Note: the PDK is modified. The flow below ran on ASAP7 with modified .lib files, in which the cells' delays, pin capacitances and power were randomly rescaled. The results are therefore not those of the original ASAP7. The other PDK files (.lef, .gds, wire RC) are unchanged.

### src/rtl/hazard_fwd_ctrl_pkg.sv
// ---------------------------------------------------------------------------
// hazard_fwd_ctrl_pkg
//   Shared definitions for the pipeline hazard / forwarding controller:
//   forwarding-mux select codes, producer Tnew values and default widths.
//   Imported by hazard_fwd_ctrl and fwd_pick.
// ---------------------------------------------------------------------------
package hazard_fwd_ctrl_pkg;

   // Default widths: 32 architectural registers, Tuse/Tnew range 0..3.
   localparam int AW_DEF = 5;
   localparam int TW_DEF = 2;

   // Forwarding mux select codes. The numeric values follow the physical
   // input order of the operand muxes. 2'b11 is never produced.
   typedef enum logic [1:0] {
      FWD_RF = 2'b00,  // register file / value already in the pipeline latch
      FWD_M  = 2'b01,  // result sitting in the M stage
      FWD_W  = 2'b10   // result sitting in the W stage
   } fwd_sel_e;

   // Cycles after entering E until the producer's result exists.
   localparam int TNEW_NONE = 0;  // jal-style: value known at decode
   localparam int TNEW_ALU  = 1;  // ALU result at end of E
   localparam int TNEW_LOAD = 2;  // load data at end of M

endpackage : hazard_fwd_ctrl_pkg

### src/rtl/hazard_fwd_ctrl_fwd_pick.sv
// ---------------------------------------------------------------------------
// fwd_pick
//   Pure combinational forwarding-source selector for one consumer operand.
//   Prefers the nearest stage holding a ready result: M if it writes the
//   source register and its value already exists, else W if it writes the
//   source register, else the register file. Register 0 never matches.
//
// Ports
//   i_src     source register address of the consumer operand
//   i_m_wa    destination address of the instruction in M (0 = none)
//   i_m_tnew  remaining cycles until the M-stage result exists
//   i_w_wa    destination address of the instruction in W (0 = none)
//   o_sel     forwarding mux select (FWD_RF / FWD_M / FWD_W)
// ---------------------------------------------------------------------------
module fwd_pick
   import hazard_fwd_ctrl_pkg::*;
#(
   parameter int AW = AW_DEF,
   parameter int TW = TW_DEF
) (
   input  logic [AW-1:0] i_src,
   input  logic [AW-1:0] i_m_wa,
   input  logic [TW-1:0] i_m_tnew,
   input  logic [AW-1:0] i_w_wa,
   output logic [1:0]    o_sel
);

   logic w_src_nz;
   logic w_m_hit;
   logic w_w_hit;

   // Register 0 is hard-wired; a write to it must never be forwarded.
   assign w_src_nz = (i_src != '0);
   assign w_m_hit  = w_src_nz && (i_src == i_m_wa);
   assign w_w_hit  = w_src_nz && (i_src == i_w_wa);

   // An M match whose value is not ready yet falls through to W. The stall
   // logic guarantees the consumer does not need the operand this cycle.
   // NOTE: o_sel gets a default before any branch so no latch is inferred.
   always_comb begin
      o_sel = FWD_RF;
      if (w_m_hit && (i_m_tnew == '0)) begin
         o_sel = FWD_M;
      end else if (w_w_hit) begin
         o_sel = FWD_W;
      end
   end

endmodule : fwd_pick

### src/rtl/hazard_fwd_ctrl.sv
// ---------------------------------------------------------------------------
// hazard_fwd_ctrl
//   Hazard detection and operand-forwarding control for a 5-stage pipeline.
//   Tracks destination address and Tnew of the instructions in E, M and W,
//   and compares them with the D- and E-stage source registers to drive the
//   forwarding mux selects and the D-stage stall.
//
// Ports
//   clk        pipeline clock, rising edge
//   reset      asynchronous active-low reset; clears all tracked state
//   d_valid    D holds a real instruction (0 = bubble)
//   d_rs/d_rt  D-stage source register addresses
//   d_tuse_rs  cycles until the D instruction needs rs (0 = needed in D)
//   d_tuse_rt  same for rt
//   d_wa       D-stage destination address (0 = no write)
//   d_tnew     cycles after entering E until the D instruction's result exists
//   stall      freeze PC and IF/ID, insert a bubble into E
//   fwd_d_rs   D-stage rs mux select     fwd_d_rt  D-stage rt mux select
//   fwd_e_rs   E-stage rs mux select     fwd_e_rt  E-stage rt mux select
// ---------------------------------------------------------------------------
module hazard_fwd_ctrl
   import hazard_fwd_ctrl_pkg::*;
#(
   parameter int AW = AW_DEF,
   parameter int TW = TW_DEF
) (
   input  logic          clk,
   input  logic          reset,
   input  logic          d_valid,
   input  logic [AW-1:0] d_rs,
   input  logic [AW-1:0] d_rt,
   input  logic [TW-1:0] d_tuse_rs,
   input  logic [TW-1:0] d_tuse_rt,
   input  logic [AW-1:0] d_wa,
   input  logic [TW-1:0] d_tnew,
   output logic          stall,
   output logic [1:0]    fwd_d_rs,
   output logic [1:0]    fwd_d_rt,
   output logic [1:0]    fwd_e_rs,
   output logic [1:0]    fwd_e_rt
);

   // ------------------------------------------------------------------
   // Tracked pipeline state
   // ------------------------------------------------------------------
   logic [AW-1:0] r_e_rs;
   logic [AW-1:0] r_e_rt;
   logic [AW-1:0] r_e_wa;
   logic [TW-1:0] r_e_tnew;
   logic [AW-1:0] r_m_wa;
   logic [TW-1:0] r_m_tnew;
   logic [AW-1:0] r_w_wa;   // W Tnew is always 0, so only the address is kept

   // ------------------------------------------------------------------
   // Stall detection: a D operand stalls when a producer in E or M writes
   // it and will not have the value before the consumer needs it.
   // ------------------------------------------------------------------
   logic w_rs_nz;
   logic w_rt_nz;
   logic w_rs_e_stall;
   logic w_rs_m_stall;
   logic w_rt_e_stall;
   logic w_rt_m_stall;
   logic w_bubble;

   assign w_rs_nz = (d_rs != '0);
   assign w_rt_nz = (d_rt != '0);

   assign w_rs_e_stall = w_rs_nz && (d_rs == r_e_wa) && (d_tuse_rs < r_e_tnew);
   assign w_rs_m_stall = w_rs_nz && (d_rs == r_m_wa) && (d_tuse_rs < r_m_tnew);
   assign w_rt_e_stall = w_rt_nz && (d_rt == r_e_wa) && (d_tuse_rt < r_e_tnew);
   assign w_rt_m_stall = w_rt_nz && (d_rt == r_m_wa) && (d_tuse_rt < r_m_tnew);

   assign stall = d_valid &&
                  (w_rs_e_stall || w_rs_m_stall || w_rt_e_stall || w_rt_m_stall);

   // E receives a bubble whenever D is frozen or D holds no instruction.
   assign w_bubble = stall || !d_valid;

   // ------------------------------------------------------------------
   // Forwarding selects
   // ------------------------------------------------------------------
   logic [1:0] w_pick_d_rs;
   logic [1:0] w_pick_d_rt;

   fwd_pick #(.AW(AW), .TW(TW)) u_pick_d_rs (
      .i_src    (d_rs),
      .i_m_wa   (r_m_wa),
      .i_m_tnew (r_m_tnew),
      .i_w_wa   (r_w_wa),
      .o_sel    (w_pick_d_rs)
   );

   fwd_pick #(.AW(AW), .TW(TW)) u_pick_d_rt (
      .i_src    (d_rt),
      .i_m_wa   (r_m_wa),
      .i_m_tnew (r_m_tnew),
      .i_w_wa   (r_w_wa),
      .o_sel    (w_pick_d_rt)
   );

   // E-stage selects need no gating: a bubble in E has zero source
   // addresses, which can never match.
   fwd_pick #(.AW(AW), .TW(TW)) u_pick_e_rs (
      .i_src    (r_e_rs),
      .i_m_wa   (r_m_wa),
      .i_m_tnew (r_m_tnew),
      .i_w_wa   (r_w_wa),
      .o_sel    (fwd_e_rs)
   );

   fwd_pick #(.AW(AW), .TW(TW)) u_pick_e_rt (
      .i_src    (r_e_rt),
      .i_m_wa   (r_m_wa),
      .i_m_tnew (r_m_tnew),
      .i_w_wa   (r_w_wa),
      .o_sel    (fwd_e_rt)
   );

   // A bubble in D must not steer the D muxes. A stalled but valid D keeps
   // its select so a W-stage value is still captured while E is bubbled.
   assign fwd_d_rs = d_valid ? w_pick_d_rs : FWD_RF;
   assign fwd_d_rt = d_valid ? w_pick_d_rt : FWD_RF;

   // ------------------------------------------------------------------
   // Pipeline advance
   // ------------------------------------------------------------------
   // NOTE: state uses non-blocking assignments so every stage samples the
   // previous stage's value from before this edge, not the freshly updated one.
   always_ff @(posedge clk or negedge reset) begin
      if (!reset) begin
         r_e_rs   <= '0;
         r_e_rt   <= '0;
         r_e_wa   <= '0;
         r_e_tnew <= '0;
         r_m_wa   <= '0;
         r_m_tnew <= '0;
         r_w_wa   <= '0;
      end else begin
         // Tnew counts down one per stage and saturates at zero.
         r_m_wa   <= r_e_wa;
         r_m_tnew <= (r_e_tnew == '0) ? '0 : r_e_tnew - TW'(1);
         r_w_wa   <= r_m_wa;

         if (w_bubble) begin
            r_e_rs   <= '0;
            r_e_rt   <= '0;
            r_e_wa   <= '0;
            r_e_tnew <= '0;
         end else begin
            r_e_rs   <= d_rs;
            r_e_rt   <= d_rt;
            r_e_wa   <= d_wa;
            r_e_tnew <= d_tnew;
         end
      end
   end

endmodule : hazard_fwd_ctrl

### config.mk
export PLATFORM = asap7
export DESIGN_NAME = hazard_fwd_ctrl
export DESIGN_NICKNAME = d
export VERILOG_FILES = /design/src/rtl/hazard_fwd_ctrl_pkg.sv /design/src/rtl/hazard_fwd_ctrl_fwd_pick.sv /design/src/rtl/hazard_fwd_ctrl.sv
export SDC_FILE = /design/constraint.sdc
export NUM_CORES = 1
export LEC_CHECK = 0
export BC_NLDM_LIB_FILES = /design/modified/asap7sc7p5t_AO_RVT_FF_nldm_211120.lib /design/modified/asap7sc7p5t_INVBUF_RVT_FF_nldm_220122.lib /design/modified/asap7sc7p5t_OA_RVT_FF_nldm_211120.lib /design/modified/asap7sc7p5t_SIMPLE_RVT_FF_nldm_211120.lib /design/modified/asap7sc7p5t_SEQ_RVT_FF_nldm_220123.lib
export BUFFER_PORTS_ARGS = -buffer_cell BUFx2_ASAP7_75t_R
export CELL_PAD_IN_SITES_DETAIL_PLACEMENT = 1
export CELL_PAD_IN_SITES_GLOBAL_PLACEMENT = 2
export CORE_ASPECT_RATIO = 2
export CORE_MARGIN = 1
export CORE_UTILIZATION = 42
export CORNER = BC
export CTS_BUF_LIST = BUFx8_ASAP7_75t_R BUFx16f_ASAP7_75t_R
export CTS_CLUSTER_DIAMETER = 8
export DETAILED_ROUTE_END_ITERATION = 10
export PLACE_DENSITY_LB_ADDON = 0.08
export SLEW_MARGIN = 20
export SYNTH_ARGS = -nofsm -noshare
export SYNTH_HDL_FRONTEND = slang
export SYNTH_SLANG_ARGS = --single-unit
export TNS_END_PERCENT = 5
### constraint.sdc
# times in ps, capacitances in fF
create_clock -name clk -period 510 [get_ports clk]
set_input_delay 76.5 -clock clk [delete_from_list [all_inputs] [get_ports clk]]
set_output_delay 76.5 -clock clk [all_outputs]
set_load 2 [all_outputs]
### asap7_excerpts/config.mk
# From asap7/config.mk (excerpt)
# A value set with ?= is a default, which the design's own settings replace.
export DONT_USE_CELLS          = *x1p*_ASAP7* *xp*_ASAP7*
export DONT_USE_CELLS          += SDF* ICG*
export MIN_ROUTING_LAYER       ?= M2
export MIN_CLK_ROUTING_LAYER   ?= M4
export MAX_ROUTING_LAYER       ?= M7
### asap7_excerpts/tech.lef
# From asap7/lef/asap7_tech_1x_201209.lef (excerpt)
LAYER M2
  TYPE ROUTING ;
  DIRECTION HORIZONTAL ;
  WIDTH 0.018 ;
  PITCH 0.045 0.036 ;
END M2
LAYER M3
  TYPE ROUTING ;
  DIRECTION VERTICAL ;
  PITCH 0.036 ;
  WIDTH 0.018 ;
END M3
LAYER M4
  TYPE ROUTING ;
  DIRECTION HORIZONTAL ;
  PITCH 0.048 ;
  WIDTH 0.024 ;
END M4
LAYER M5
  TYPE ROUTING ;
  DIRECTION VERTICAL ;
  PITCH 0.048 ;
  WIDTH 0.024 ;
END M5
LAYER M6
  TYPE ROUTING ;
  DIRECTION HORIZONTAL ;
  PITCH 0.064 ;
  WIDTH 0.032 ;
END M6
LAYER M7
  TYPE ROUTING ;
  DIRECTION VERTICAL ;
  PITCH 0.064 ;
  WIDTH 0.032 ;
  TYPE ROUTING ;
  DIRECTION VERTICAL ;
END M7
# From asap7/lef/asap7sc7p5t_28_R_1x_220121a.lef (excerpt)
SITE asap7sc7p5t
  CLASS CORE ;
  SIZE 0.054 BY 0.270 ;
END asap7sc7p5t
### asap7_excerpts/setRC.tcl
# From asap7/setRC.tcl (excerpt)
# Resistance in kohm and capacitance in fF, per um of wire. Final timing uses extracted values instead.
set_layer_rc -layer M2 -resistance 4.62311E-02 -capacitance 1.84542E-01
set_layer_rc -layer M3 -resistance 3.63251E-02 -capacitance 1.53955E-01
set_layer_rc -layer M4 -resistance 2.03083E-02 -capacitance 1.89434E-01
set_layer_rc -layer M5 -resistance 1.93005E-02 -capacitance 1.71593E-01
set_layer_rc -layer M6 -resistance 1.18619E-02 -capacitance 1.76146E-01
set_layer_rc -layer M7 -resistance 1.25311E-02 -capacitance 1.47030E-01
set_wire_rc -signal -resistance 3.23151E-02 -capacitance 1.73323E-01
set_wire_rc -clock -resistance 5.13971E-02 -capacitance 1.44549E-01
### asap7_excerpts/modified/cells.lib
/* modified .lib (not the original values) */
/* An excerpt, not the whole library; the values are the modified ones that the flow read. It holds,
   for a selection of cell families, the type with the most total area after synthesis of the first
   run. It also covers part of the worst setup path after synthesis of the first run. Some of that
   path's arcs have their delay table, with only the index points near the path's slews and loads.
   The other tables are samples, cut to their first index points. Units and nominal conditions, the
   same in each file, are given once. Everything else is left out. */
/* /design/modified/asap7sc7p5t_AO_RVT_FF_nldm_211120.lib (modified) */
library (asap7sc7p5t_AO_RVT_FF_nldm_211120) {
  delay_model : table_lookup;
  capacitive_load_unit (1,ff);
  leakage_power_unit : "1pW";
  time_unit : "1ps";
  voltage_unit : "1V";
  input_threshold_pct_fall : 50;
  input_threshold_pct_rise : 50;
  nom_voltage : 0.77;
  output_threshold_pct_fall : 50;
  output_threshold_pct_rise : 50;
  slew_lower_threshold_pct_fall : 10;
  slew_lower_threshold_pct_rise : 10;
  slew_upper_threshold_pct_fall : 90;
  slew_upper_threshold_pct_rise : 90;
  lu_table_template (delay_template_7x7_x1) {
    variable_1 : input_net_transition;
    variable_2 : total_output_net_capacitance;
  }
  cell (AO222x2_ASAP7_75t_R) {
    area : 0.17496;
    leakage_power () {
      value : 49.1281;
    }
    pin (Y) {
      direction : output;
      function : "(A1 * A2) + (B1 * B2) + (C1 * C2)";
      timing () {
        related_pin : "A1";
        timing_sense : positive_unate;
        timing_type : combinational;
        cell_rise (delay_template_7x7_x1) {
          index_1 ("5, 10, 20");
          index_2 ("1.44, 2.88");
          values ( \
            "20.609, 23.6348", \
            "22.0437, 25.0578", \
            "25.2246, 28.2354" \
          );
        }
      }
    }
    pin (A1) {
      direction : input;
      capacitance : 0.495727;
    }
    pin (A2) {
      direction : input;
      capacitance : 0.468079;
    }
    pin (B1) {
      direction : input;
      capacitance : 0.49262;
    }
    pin (B2) {
      direction : input;
      capacitance : 0.455026;
    }
    pin (C1) {
      direction : input;
      capacitance : 0.528414;
    }
    pin (C2) {
      direction : input;
      capacitance : 0.493576;
    }
  }
}
/* /design/modified/asap7sc7p5t_INVBUF_RVT_FF_nldm_220122.lib (modified) */
library (asap7sc7p5t_INVBUF_RVT_FF_nldm_211120) {
  lu_table_template (delay_template_7x7_x1) {
    variable_1 : input_net_transition;
    variable_2 : total_output_net_capacitance;
  }
  cell (BUFx12f_ASAP7_75t_R) {
    area : 0.26244;
    leakage_power () {
      value : 255.711;
    }
    pin (Y) {
      direction : output;
      function : "A";
      timing () {
        related_pin : "A";
        timing_sense : positive_unate;
        timing_type : combinational;
        cell_rise (delay_template_7x7_x1) {
          index_1 ("10, 20, 40");
          index_2 ("5.76, 11.52, 23.04");
          values ( \
            "13.2901, 15.1454, 18.3575", \
            "15.7783, 17.655, 20.8807", \
            "19.1883, 21.0962, 24.3763" \
          );
        }
      }
    }
    pin (A) {
      direction : input;
      capacitance : 2.80989;
    }
  }
  cell (INVx1_ASAP7_75t_R) {
    area : 0.04374;
    leakage_power () {
      value : 14.3511;
    }
    pin (Y) {
      direction : output;
      function : "!A";
      timing () {
        related_pin : "A";
        timing_sense : negative_unate;
        timing_type : combinational;
        cell_rise (delay_template_7x7_x1) {
          index_1 ("5, 10");
          index_2 ("0.72, 1.44");
          values ( \
            "8.7517, 12.0794", \
            "11.2422, 14.9131" \
          );
        }
      }
    }
    pin (A) {
      direction : input;
      capacitance : 0.567484;
    }
  }
}
/* /design/modified/asap7sc7p5t_OA_RVT_FF_nldm_211120.lib (modified) */
library (asap7sc7p5t_OA_RVT_FF_nldm_211120) {
  lu_table_template (delay_template_7x7_x1) {
    variable_1 : input_net_transition;
    variable_2 : total_output_net_capacitance;
  }
  cell (OA22x2_ASAP7_75t_R) {
    area : 0.1458;
    leakage_power () {
      value : 47.569;
    }
    pin (Y) {
      direction : output;
      function : "(A1 * B1) + (A1 * B2) + (A2 * B1) + (A2 * B2)";
      timing () {
        related_pin : "A1";
        timing_sense : positive_unate;
        timing_type : combinational;
        cell_rise (delay_template_7x7_x1) {
          index_1 ("5, 10");
          index_2 ("1.44, 2.88, 5.76");
          values ( \
            "17.7754, 20.4577, 25.141", \
            "19.1885, 21.9008, 26.5444" \
          );
        }
      }
    }
    pin (A1) {
      direction : input;
      capacitance : 0.59249;
    }
    pin (A2) {
      direction : input;
      capacitance : 0.630103;
    }
    pin (B1) {
      direction : input;
      capacitance : 0.546307;
    }
    pin (B2) {
      direction : input;
      capacitance : 0.59966;
    }
  }
}
/* /design/modified/asap7sc7p5t_SIMPLE_RVT_FF_nldm_211120.lib (modified) */
library (asap7sc7p5t_SIMPLE_RVT_FF_nldm_250407) {
  lu_table_template (delay_template_7x7) {
    variable_1 : input_net_transition;
    variable_2 : total_output_net_capacitance;
  }
  power_lut_template (power_template_7x7) {
    variable_1 : input_transition_time;
    variable_2 : total_output_net_capacitance;
  }
  cell (AND4x1_ASAP7_75t_R) {
    area : 0.10206;
    cell_leakage_power : 44.4198;
    leakage_power () {
      value : 44.4198;
    }
    pin (Y) {
      direction : output;
      function : "(A * B * C * D)";
      timing () {
        related_pin : "B";
        timing_sense : positive_unate;
        timing_type : combinational;
        cell_rise (delay_template_7x7) {
          index_1 ("10, 20");
          index_2 ("0.72, 1.44, 2.88");
          values ( \
            "27.1976, 30.8915, 37.0764", \
            "29.7175, 33.4035, 39.5889" \
          );
        }
      }
      internal_power () {
        related_pin : "D";
        rise_power (power_template_7x7) {
          index_1 ("5, 10");
          index_2 ("0.72, 1.44, 2.88");
          values ( \
            "0.401392, 0.408996, 0.421541", \
            "0.391076, 0.398534, 0.410573" \
          );
        }
      }
    }
    pin (A) {
      direction : input;
      capacitance : 0.618135;
    }
    pin (B) {
      direction : input;
      capacitance : 0.577027;
    }
    pin (C) {
      direction : input;
      capacitance : 0.575384;
    }
    pin (D) {
      direction : input;
      capacitance : 0.592253;
    }
  }
  cell (NAND3x1_ASAP7_75t_R) {
    area : 0.16038;
    cell_leakage_power : 77.5057;
    leakage_power () {
      value : 77.5057;
    }
    pin (Y) {
      direction : output;
      function : "(!A) + (!B) + (!C)";
      timing () {
        related_pin : "C";
        timing_sense : negative_unate;
        timing_type : combinational;
        cell_rise (delay_template_7x7) {
          index_1 ("5, 10, 20");
          index_2 ("0.72, 1.44, 2.88");
          values ( \
            "15.4537, 18.3609, 24.0023", \
            "17.753, 20.6731, 26.3468", \
            "22.553, 25.5349, 31.2232" \
          );
        }
      }
    }
    pin (A) {
      direction : input;
      capacitance : 1.54854;
    }
    pin (B) {
      direction : input;
      capacitance : 1.50634;
    }
    pin (C) {
      direction : input;
      capacitance : 1.45342;
    }
  }
  cell (NOR2x1_ASAP7_75t_R) {
    area : 0.08748;
    cell_leakage_power : 18.3492;
    leakage_power () {
      value : 18.3492;
    }
    pin (Y) {
      direction : output;
      function : "(!A * !B)";
      timing () {
        related_pin : "B";
        timing_sense : negative_unate;
        timing_type : combinational;
        cell_fall (delay_template_7x7) {
          index_1 ("5, 10");
          index_2 ("0.72, 1.44, 2.88, 5.76");
          values ( \
            "8.76218, 11.5337, 16.8127, 27.0846", \
            "10.7825, 13.7899, 19.1204, 29.4574" \
          );
        }
      }
    }
    pin (A) {
      direction : input;
      capacitance : 1.04586;
    }
    pin (B) {
      direction : input;
      capacitance : 1.06002;
    }
  }
  cell (OR3x1_ASAP7_75t_R) {
    area : 0.08748;
    cell_leakage_power : 26.9385;
    leakage_power () {
      value : 26.9385;
    }
    pin (Y) {
      direction : output;
      function : "(A) + (B) + (C)";
    }
    pin (A) {
      direction : input;
      capacitance : 0.53603;
    }
    pin (B) {
      direction : input;
      capacitance : 0.502813;
    }
    pin (C) {
      direction : input;
      capacitance : 0.52994;
    }
  }
  cell (OR5x1_ASAP7_75t_R) {
    area : 0.11664;
    pin (Y) {
      direction : output;
      function : "(A) + (B) + (C) + (D) + (E)";
      timing () {
        related_pin : "E";
        timing_sense : positive_unate;
        timing_type : combinational;
        cell_fall (delay_template_7x7) {
          index_1 ("5, 10");
          index_2 ("1.44, 2.88");
          values ( \
            "47.5163, 54.574", \
            "48.6502, 55.7228" \
          );
        }
      }
    }
    pin (A) {
      direction : input;
      capacitance : 0.465219;
    }
    pin (B) {
      direction : input;
      capacitance : 0.428432;
    }
    pin (C) {
      direction : input;
      capacitance : 0.426789;
    }
    pin (D) {
      direction : input;
      capacitance : 0.427122;
    }
    pin (E) {
      direction : input;
      capacitance : 0.460552;
    }
  }
  cell (TIEHIx1_ASAP7_75t_R) {
    area : 0.04374;
    cell_leakage_power : 0.475665;
    leakage_power () {
      value : 0.475665;
    }
    pin (H) {
      direction : output;
      function : "1";
    }
  }
  cell (XNOR2x2_ASAP7_75t_R) {
    area : 0.16038;
    cell_leakage_power : 91.0754;
    leakage_power () {
      value : 91.0754;
    }
    pin (Y) {
      direction : output;
      function : "(A * B) + (!A * !B)";
      timing () {
        related_pin : "A";
        timing_sense : non_unate;
        timing_type : combinational;
        cell_rise (delay_template_7x7) {
          index_1 ("5, 10, 20");
          index_2 ("1.44, 2.88, 5.76");
          values ( \
            "28.2, 31.2837, 36.82", \
            "29.7714, 32.8624, 38.3931", \
            "32.5215, 35.6086, 41.1536" \
          );
        }
      }
      internal_power () {
        related_pin : "B";
        rise_power (power_template_7x7) {
          index_1 ("5, 10");
          index_2 ("1.44, 2.88, 5.76");
          values ( \
            "1.48626, 1.50972, 1.52962", \
            "1.47206, 1.49411, 1.51524" \
          );
        }
      }
    }
    pin (A) {
      direction : input;
      capacitance : 0.963194;
    }
    pin (B) {
      direction : input;
      capacitance : 0.902763;
    }
  }
}
/* /design/modified/asap7sc7p5t_SEQ_RVT_FF_nldm_220123.lib (modified) */
library (asap7sc7p5t_SEQ_RVT_FF_nldm_220123) {
  lu_table_template (delay_template_7x7) {
    variable_1 : input_net_transition;
    variable_2 : total_output_net_capacitance;
  }
  power_lut_template (passive_power_template_7x1) {
    variable_1 : input_transition_time;
  }
  cell (DFFASRHQNx1_ASAP7_75t_R) {
    area : 0.37908;
    leakage_power () {
      value : 133.47;
    }
    pin (QN) {
      direction : output;
      function : "IQN";
      timing () {
        related_pin : "CLK";
        timing_sense : non_unate;
        timing_type : rising_edge;
        cell_rise (delay_template_7x7) {
          index_1 ("5, 10, 20");
          index_2 ("0.72, 1.44");
          values ( \
            "53.9381, 59.0947", \
            "56.1501, 61.3215", \
            "60.1035, 65.2754" \
          );
        }
      }
    }
    pin (CLK) {
      direction : input;
      capacitance : 0.457868;
      internal_power () {
        when : "(!D * !RESETN * !SETN * !QN)";
        rise_power (passive_power_template_7x1) {
          index_1 ("5, 10, 20");
          values ( \
            "0.304395, 0.299991, 0.295725" \
          );
        }
      }
    }
    pin (D) {
      direction : input;
      capacitance : 0.56732;
    }
    pin (RESETN) {
      direction : input;
      capacitance : 0.730647;
    }
    pin (SETN) {
      direction : input;
      capacitance : 1.05966;
    }
    ff (IQN,IQNN) {
      clear : "!SETN";
      clocked_on : "CLK";
      next_state : "!D";
      preset : "!RESETN";
    }
  }
}
Results with the modified .lib:
# Cells and area after synthesis of the first run, for the excerpt's cell types
[synth_cells_by_type] lib_cell="DFFASRHQNx1" n=29 area_um2=10.993
[synth_cells_by_type] lib_cell="XNOR2x2" n=23 area_um2=3.689
[synth_cells_by_type] lib_cell="AND4x1" n=11 area_um2=1.123
[synth_cells_by_type] lib_cell="INVx1" n=19 area_um2=0.831
[synth_cells_by_type] lib_cell="NAND3x1" n=3 area_um2=0.481
[synth_cells_by_type] lib_cell="OR3x1" n=4 area_um2=0.350
[synth_cells_by_type] lib_cell="OR5x1" n=3 area_um2=0.350
[synth_cells_by_type] lib_cell="OA22x2" n=2 area_um2=0.292
[synth_cells_by_type] lib_cell="BUFx12f" n=1 area_um2=0.262
[synth_cells_by_type] lib_cell="NOR2x1" n=3 area_um2=0.262
[synth_cells_by_type] lib_cell="AO222x2" n=1 area_um2=0.175
[synth_cells_by_type] lib_cell="TIEHIx1" n=1 area_um2=0.044
[synth_cells_by_type] lib_cell="types not in the excerpt (17)" n=68 area_um2=8.209
[synth_cells_by_type] lib_cell="all cells" n=168 area_um2=27.060

# Cell delays on the worst setup path before layout of the first run
# No wires, ideal clock.
[synth_launch] path_kind="in2out" input_arrival_ps=76.5
[synth_path_arcs] lib_cell="OR5x1" pins="E -> Y" edges="fall -> fall" input_slew_ps=0.0 fanout=4 load_cap_fF=2.33 cell_delay_ps=50.8
[synth_path_arcs] lib_cell="AND4x2" pins="A -> Y" edges="fall -> fall" input_slew_ps=27.2 fanout=1 load_cap_fF=1.40 cell_delay_ps=23.3
[synth_path_arcs] lib_cell="NAND3x1" pins="C -> Y" edges="fall -> rise" input_slew_ps=8.9 fanout=1 load_cap_fF=0.58 cell_delay_ps=16.7
[synth_path_arcs] lib_cell="AND4x1" pins="B -> Y" edges="rise -> rise" input_slew_ps=19.5 fanout=1 load_cap_fF=1.44 cell_delay_ps=33.3
[synth_path_arcs] lib_cell="BUFx6f" pins="A -> Y" edges="rise -> rise" input_slew_ps=19.0 fanout=9 load_cap_fF=7.66 cell_delay_ps=17.7
[synth_path_arcs] lib_cell="BUFx12f" pins="A -> Y" edges="rise -> rise" input_slew_ps=11.3 fanout=10 load_cap_fF=6.52 cell_delay_ps=13.9
[synth_path_arcs] lib_cell="NOR2x1" pins="B -> Y" edges="rise -> fall" input_slew_ps=7.5 fanout=1 load_cap_fF=2.00 cell_delay_ps=14.7
[synth_capture] t_arrival_ps=246.8 required_time_ps=433.5 setup_slack_ps=186.7

Results with the modified .lib:
==> results.json, run 1 <==
{
  "synthAdderAreaFrac_pct": 0,
  "hpwl_um": 502.9,
  "max_freq_ghz": 2.731,
  "final_util_pct": 54.43,
  "cp-start-kind": "register",
  "fill_cells": 441,
  "cts_max_level": 2,
  "drv_cap": 0,
  "vias_per_cell": 5.552,
  "cp-startpoint": "r_m_wa[4]",
  "ys_ff_latch": 29,
  "post-cts-setup-buffer-count": 0,
  "tritoncts": "done",
  "gr-total-overflow": 0,
  "relSlewSlack_pct": 71.19,
  "fin_nets": 256,
  "io-pin-count": 33,
  "synth_area_um2": 27.06,
  "grt_usage_pct": 7.798,
  "timing.rr.start": "r_m_wa[4]",
  "postCtsHoldBufs": 0,
  "area_growth_pct": 25.06,
  "critical_path_arrival_ps": 290,
  "drt_wl_total_um": 616,
  "leakage_uw": 0.01105,
  "drtIter0Drc": 31,
  "cts-root-buf": "BUFx8",
  "wl_m3_um": 375,
  "wl_m2_um": 180,
  "finalSetupViolCount": 0,
  "peakVddDrop_mv": 4.252,
  "synth_area_leaders": "DFFASRHQNx1 (41%), XNOR2x2 (14%), XOR2x2 (14%)",
  "die_w_um": 7.675,
  "synth-compound-area-share_pct": 5.226,
  "synth_comb_area_leader": "XOR/XNOR gates",
  "timing.final.hold_violations": 0,
  "end_kind": "output pin",
  "grt_pass1_wl_um": 943,
  "drv_slew": 0,
  "fp-row-count": 41,
  "wl_per_cell_um": 1.956,
  "netlist.area_leader.share_pct": 40.63,
  "fin_crit_ps": 366.2,
  "synthCells": 168,
  "hold_class": "input pin to asynchronous set/reset pin",
  "reg2reg_to": "r_e_rt[1]",
  "synthArstFlopShare_pct": 100.0,
  "dieArea_um2": 102.5,
  "initial_core_util_pct": 43.53,
  "clk_latency_ps": 36,
  "top_layer": "M5",
  "cp_max_fo": 5,
  "drive_above_1_share_pct": 46.35,
  "grt_max_degree": 30,
  "yosysTopAreaCell": "DFFASRHQNx1",
  "synth_warnings": 1,
  "r2r_slack_ps": 221,
  "ys_seq_area_share_pct": 40.63,
  "num_antenna_cells": 0,
  "clk_path_buf_depth": 2,
  "numCtsBuffers": 5,
  "ctsResizeCount": 0,
  "setup-tns-final_ps": 0,
  "route.m4.wl_um": 31,
  "clk_pin_slew_worst_paths_ps": 10,
  "crit_type": "register to output pin",
  "outcome": "finished, final reports clean",
  "synthXorXnorAreaFrac_pct": 27.26,
  "cts_sinks": 29,
  "synth.distinct_cells": 29,
  "drcViolationCount": 0,
  "portBuffers": 32,
  "gp_congestion": 0.5148,
  "synth_common_cells": "DFFASRHQNx1 (29), XNOR2x2 (23), XOR2x2 (23)",
  "design.core.area_um2": 62.17,
  "rsz0062_at_grt": "false",
  "firstDrtPassIters": 3,
  "vias": 1749,
  "power.density_nw_per_um2": 6309,
  "grt_pass1_vias": 1782,
  "synth_ff_type": "DFFASRHQNx1",
  "final_antenna_net_count": 0,
  "finalPower_uw": 213.5,
  "synth-simple-area-share_pct": 21.61,
  "fin_skew_ps": 1.355,
  "min_period_over_period_pct": 71.80,
  "worstMarginPinSlew_ps": 92.20,
  "synth.avg_cell_area_um2": 0.1611,
  "reg2reg_depth": 6,
  "die_h_um": 13.35,
  "worstPathRequired_ps": 434,
  "yosysMostFrequentCell": "DFFASRHQNx1"
}
==> through the flow <==
step	std cells	setup slack [ps]	area (um2)	hold slack, ps
6_report	315	143.8	33.84	40.45
5_1_grt	315	134.4	33.84	40.70
4_1_cts	315	144.0	33.84	41.14
3_5_place_dp	307	172.0	32.54	69.51
3_3_place_gp	307	172.9	32.54	68.08
2_1_floorplan	196	186.7	28.29	51.82
==> power breakdown <==
group	internal, uW	switching (uW)	total (uW)
Combinational	36.6	19.8	56.4
Clock	59.7	31.1	90.8
Sequential	58.9	7.44	66.4
Total	155	58.3	213
==> flip-flops by register name, indices dropped and copies added, names as in the netlist <==
| register | cells |
|---|---|
| r_m_tnew | 2 |
| r_w_wa | 5 |
| r_m_wa | 5 |
| r_e_rt | 5 |
| r_e_rs | 5 |
| r_e_tnew | 2 |
| r_e_wa | 5 |
==> critical path: stages, from the launching register on <==
cell         delay [ps]
DFFASRHQNx1          86
XOR2x2               50
AND3x1               30
AND4x2               39
NAND2x1              10
AND4x1               20
BUFx2                17
==> cells in the final DEF, fill, tap and decap left out <==
| master | instances |
|---|---|
| OA22x2 | 2 |
| AND4x2 | 3 |
| NAND3x1 | 3 |
| NAND2x1 | 4 |
| XOR2x2 | 23 |
| OA211x2 | 2 |
| DFFASRHQNx1 | 29 |
| BUFx2 | 32 |
| INVx3 | 1 |
| AND3x1 | 11 |
| XNOR2x2 | 23 |
| AND2x2 | 3 |
| OAI21x1 | 1 |
| BUFx3 | 1 |
| AND5x1 | 2 |
| NOR2x1 | 3 |
| OR5x1 | 3 |
| BUFx8 | 7 |
| AOI22x1 | 1 |
| OR3x1 | 4 |
| AO221x1 | 1 |
| AND3x2 | 9 |
| OA21x2 | 1 |
| INVx1 | 19 |
| TIEHIx1 | 29 |
| AOI21x1 | 1 |
| OR4x1 | 2 |
| AND4x1 | 11 |
| AO21x1 | 1 |
| AO222x2 | 1 |
==> how the worst max path moves through the flow <==
stage | to | slack [ps] | cells past startpoint
CTS | fwd_d_rs[1] | 144 | 6
finish | fwd_d_rs[1] | 144 | 6
global placement | stall | 173 | 7
floorplan | stall | 187 | 7
global route | fwd_d_rs[1] | 134 | 6
detailed placement | stall | 172 | 7
==> cells by family after synthesis <==
kind of cell / Yosys count
simple gates: 58
other cells: 1
buf+inv: 23
compound gates: 11
flops: 29
xor+xnor: 46
==> routing by layer <==
metal  vias to the layer above  global-route usage [%]
M1                         673                       -
M2                         992                   11.57
M3                          64                   19.47
M4                          20                   2.643
M5                           0                   3.431
M6                           0                       0
M7                           -                       0
==> layout make-up <==
cell class / count / area, um2 / share of cell area, %
tie: 29 / 1.268 / 3.748
sequential: 29 / 10.99 / 32.49
clock inverter: 1 / 0.07290 / 0.2154
tap: 82 / 2.391 / 7.066
timing repair buffer: 33 / 2.420 / 7.152
inverter: 19 / 0.8311 / 2.456
multi-input combinational: 115 / 14.64 / 43.26
clock buffer: 7 / 1.225 / 3.619
Note: power is estimated with default switching activity, not from simulation.
==> run 2: changes to the inputs <==
Settings changed: CORE_UTILIZATION 42 to 39.
Clock period 510 ps to 360 ps, I/O delays scaled along.
Results with the modified .lib:
==> run 2 against run 1 <==
- design area hardly changed
- routed wire length is 1.5% higher
- count of clock-buffer cells in the layout is 1 lower
- global-route usage is 0.093 points lower
- first-iteration DRC count is 110% higher
- via count is 1.8% higher
==> results.json, run 2 (same netlist as run 1, synthesis figures left out) <==
{
  "outcome": "finished, final reports clean",
  "gp_congestion": 0.4917,
  "cts_sinks": 29,
  "cp-start-kind": "register",
  "drv_cap": 0,
  "leakage_uw": 0.01098,
  "tritoncts": "done",
  "clk_path_buf_depth": 2,
  "critical_path_arrival_ps": 283,
  "whs_ps": 17.18,
  "fin_nets": 256,
  "num_antenna_cells": 0,
  "grt_pass1_vias": 1875,
  "vias": 1781,
  "initial_core_util_pct": 39.96,
  "drv_slew": 0,
  "relSlewSlack_pct": 70.43,
  "hpwl_um": 504.3,
  "die_w_um": 7.890,
  "cts-root-buf": "BUFx8",
  "design.core.area_um2": 67.71,
  "grt_pass1_wl_um": 978,
  "dp_slack_ps": 59.55,
  "end_kind": "output pin",
  "io-pin-count": 33,
  "max_freq_ghz": 2.965,
  "layout_common_cells": "BUFx2 (32), DFFASRHQNx1 (29), TIEHIx1 (29), XNOR2x2 (23), XOR2x2 (23)",
  "dp.cells": 311,
  "ctsResizeCount": 0,
  "final_common_cell": "BUFx2",
  "firstDrtPassIters": 3,
  "hold_class": "input pin to asynchronous set/reset pin",
  "grt_max_degree": 30,
  "drtIter0Drc": 65,
  "die_h_um": 13.78,
  "final_antenna_net_count": 0,
  "timing.final.hold_violations": 0,
  "setup-tns-final_ps": 0,
  "fin_skew_ps": 1.209,
  "fin_crit_ps": 337.2,
  "numCtsBuffers": 5,
  "peakVddDrop_mv": 5.048,
  "area_growth_pct": 25.00,
  "fin_area_um2": 33.83,
  "dieArea_um2": 108.7,
  "placed_cell_area_um2": 32.66,
  "drt_wl_total_um": 625,
  "layout_setup_ws_ps": 22.76,
  "fp-row-count": 43,
  "vias_per_cell": 5.583,
  "rsz0062_at_grt": "false",
  "drive_above_1_share_pct": 45.92,
  "gr-total-overflow": 0,
  "stdcell_count": 319,
  "clk_pin_slew_worst_paths_ps": 10,
  "grt_usage_pct": 7.705,
  "portBuffers": 32,
  "drcViolationCount": 0,
  "power.density_nw_per_um2": 8637,
  "postCtsHoldBufs": 0,
  "min_period_over_period_pct": 93.68,
  "cp_max_fo": 6,
  "finalSetupViolCount": 0,
  "crit_type": "register to output pin",
  "wl_per_cell_um": 1.959,
  "worstPathRequired_ps": 306,
  "cts_max_level": 2,
  "clk_latency_ps": 36,
  "worstMarginPinSlew_ps": 94.64,
  "post-cts-setup-buffer-count": 0
}
run 2: cell count changes in the layout (fill, tap and decap cells not counted), sizes merged:
cell	previous run	this run
BUF	40	39
INV	20	21
run 2: routing by layer:
metal  routed length, um  up-vias  part of all wire [%]  global-route usage [%]
M3                   389       60                    62                   19.22
M1                     -      673                     -                       -
M7                     0        -                     0                       0
M5                    24        0                   3.8                   3.124
M4                    34       24                   5.4                   2.697
M6                     0        0                     0                       0
M2                   176     1024                    28                   11.51
run 2: path summary, 6_finish.rpt:
check / start / depth (start not counted) / slack (ps) / endpoint
max: r_m_wa[2] / 6 / 23 / fwd_d_rt[1]
min: reset / 1 / 17 / r_e_rt[0]
max reg2reg: r_m_wa[2] / 6 / 68 / r_e_rs[0]
min reg2reg: r_e_wa[1] / 1 / 65 / r_m_wa[1]
max in group asynchronous: reset / 1 / 317 / r_e_tnew[1]
min in group clk: d_wa[0] / 2 / 25 / r_e_wa[0]
run 2: cell type report:
type | count | area (um2)
fillers | 472 | 33.88
multi-input cells | 115 | 14.64
flip-flops and latches | 29 | 10.99
well taps | 86 | 2.508
repair buffers | 33 | 2.420
tie cells | 29 | 1.268
clock buffers | 6 | 1.050
inverters | 19 | 0.8311
clock inverters | 2 | 0.1166
run 2: through the flow:
stage,total power [uW],util [%]
2_1_floorplan,156.9,-
5_1_grt,301.6,49.96
6_report,292.2,49.96
4_1_cts,293.8,49.96
3_5_place_dp,175.5,48.23
3_3_place_gp,174.4,48.23
run 2: report_power, final:
part / internal [uW] / leakage [uW] / total, uW / switching (uW)
registers: 83.4 / 0.00223 / 93.8 / 10.3
clock network: 73.6 / 0.000476 / 118 / 44.8
logic: 51.8 / 0.00828 / 79.9 / 28.1
total: 209 / 0.0110 / 292 / 83.3
run 2: worst max-delay path, stage by stage, from the launching register on:
cell and delay, ps:
DFFASRHQNx1 87, XOR2x2 50, AND4x2 37, AND3x1 26
INVx1 11, AND4x1 19, BUFx2 16
==> run 3: changes to the inputs <==
Settings changed: CORE_MARGIN 1 to 0.75, SKIP_LAST_GASP set to 1, SLEW_MARGIN 20 to unset.
Results with the modified .lib:
==> run 3 against run 2 <==
- setup slack lost 4.5 ps
- flip-flop and latch count is the same
- register-to-register slack is essentially flat
- combinational power is essentially flat
- routed wire length grew 0.48%
- non-clock buffer count is the same
- global-route usage grew 1.0 points
- design area is the same
- critical path depth is the same
- fmax shrank 1.3%
- power shrank 0.48%
- hold slack lost 0.71 ps
- largest cell class unchanged
==> results.json, run 3 (same netlist as run 1, synthesis figures left out) <==
{
  "setup-tns-final_ps": 0,
  "drv_cap": 0,
  "num_antenna_cells": 0,
  "post-cts-setup-buffer-count": 0,
  "reg2reg_depth": 6,
  "max_freq_ghz": 2.926,
  "hpwl_um": 502.6,
  "drcViolationCount": 0,
  "crit_type": "register to output pin",
  "drtIter0Drc": 25,
  "cp-startpoint": "r_m_wa[2]",
  "whs_ps": 16.47,
  "portBuffers": 32,
  "rsz0062_at_grt": "false",
  "firstDrtPassIters": 2,
  "cts-root-buf": "BUFx8",
  "crit_cells": 6,
  "clk_pin_slew_worst_paths_ps": 10,
  "wl_per_cell_um": 1.969,
  "finalSetupViolCount": 0,
  "cts_max_level": 2,
  "io-pin-count": 33,
  "postCtsHoldBufs": 0,
  "power.density_nw_per_um2": 8596,
  "worstMarginPinSlew_ps": 96.83,
  "numCtsBuffers": 5,
  "min_period_over_period_pct": 94.94,
  "drv_slew": 0,
  "outcome": "finished, final reports clean",
  "dieArea_um2": 98.14,
  "fin_area_um2": 33.83,
  "fp-row-count": 43,
  "die_w_um": 7.390,
  "r2r_slack_ps": 67,
  "initial_core_util_pct": 39.96,
  "regArea_um2": 10.99,
  "slowest_stage": "DFFASRHQNx1",
  "grt_pass1_vias": 1914,
  "design.core.area_um2": 67.71,
  "hold_class": "input pin to asynchronous set/reset pin",
  "final_antenna_net_count": 0,
  "crit_end": "fwd_d_rt[1]",
  "cp_max_fo": 6,
  "clk_latency_ps": 36,
  "critical_path_arrival_ps": 288,
  "clk_path_buf_depth": 2,
  "vias": 1777,
  "drive_above_1_share_pct": 45.92,
  "peakVddDrop_mv": 4.354,
  "worstPathRequired_ps": 306,
  "end_kind": "output pin",
  "die_h_um": 13.28,
  "grt_max_degree": 30,
  "grt_pass1_wl_um": 981,
  "fin_crit_ps": 341.8,
  "cts_sinks": 29,
  "final_util_pct": 49.96,
  "final_common_cell": "BUFx2",
  "cp_cell_sequence": "XOR2x2 -> AND4x2 -> AND3x1 -> INVx1 -> AND4x1 -> BUFx2",
  "drt_wl_total_um": 628,
  "ctsResizeCount": 0,
  "fin_skew_ps": 1.765,
  "crit_family": "flip-flops",
  "relSlewSlack_pct": 69.74,
  "stdcell_count": 319,
  "gp_congestion": 0.4968,
  "leakage_uw": 0.01098,
  "gr-total-overflow": 0,
  "cp-start-kind": "register",
  "fill_cells": 449,
  "critPathMaxStageDelay_ps": 90,
  "reg2reg_to": "r_e_rs[1]",
  "timing.rr.start": "r_m_wa[2]",
  "placed_cell_area_um2": 32.66,
  "vias_per_cell": 5.571,
  "layout_common_cells": "BUFx2 (32), DFFASRHQNx1 (29), TIEHIx1 (29), XNOR2x2 (23), XOR2x2 (23)",
  "grt_usage_pct": 8.706,
  "tritoncts": "done",
  "crit_buf_inv": 2,
  "area_growth_pct": 25.00,
  "fin_nets": 256,
  "timing.final.hold_violations": 0,
  "dp.cells": 311,
  "multi_input_area_um2": 14.64
}
[run 3: cell counts in the layout (fill, tap and decap cells not counted)]
Identical to the previous run, type by type.
[run 3: power by group]
group          switching, uW  internal [uW]  total, uW
sequential              10.5           83.5       94.0
clock                   43.2           73.6        117
combinational           28.2           51.8       80.1
total                   81.9            209        291
[run 3: cell type report]
class	count	share of cell area (%)
multi-input cells	115	43.28
flip-flops and latches	29	32.50
well taps	86	7.414
repair buffers	33	7.155
tie cells	29	3.750
clock buffers	6	3.103
inverters	19	2.457
clock inverters	2	0.3448
[run 3: per-layer routing]
metal | global-route usage [%] | up-vias | routed length [um]
M7 | 0 | - | 0
M6 | 0 | 0 | 0
M3 | 22.08 | 71 | 400
M5 | 3.048 | 0 | 23
M4 | 2.595 | 23 | 30
M2 | 13.42 | 1010 | 174
M1 | - | 673 | -
[run 3: worst min path at each step]
stage | endpoint | slack, ps | cells after the start | from
after floorplan | r_e_rs[0] | 29 | 0 | reset
after global placement | r_e_rt[1] | 59 | 1 | reset
after detailed placement | r_e_rt[3] | 59 | 1 | reset
after CTS | r_e_rt[3] | 20 | 1 | reset
after global routing | r_w_wa[4] | 17 | 1 | reset
final | r_e_rt[3] | 16 | 1 | reset
[run 3: metrics by stage]
| stage | power [uW] | setup WS, ps |
|---|---|---|
| finish | 290.8 | 18.23 |
| global route | 300.6 | 11.36 |
| CTS | 292.7 | 20.00 |
| detailed placement | 175.6 | 60.14 |
| global placement | 174.4 | 60.40 |
| floorplan | 156.9 | 70.45 |
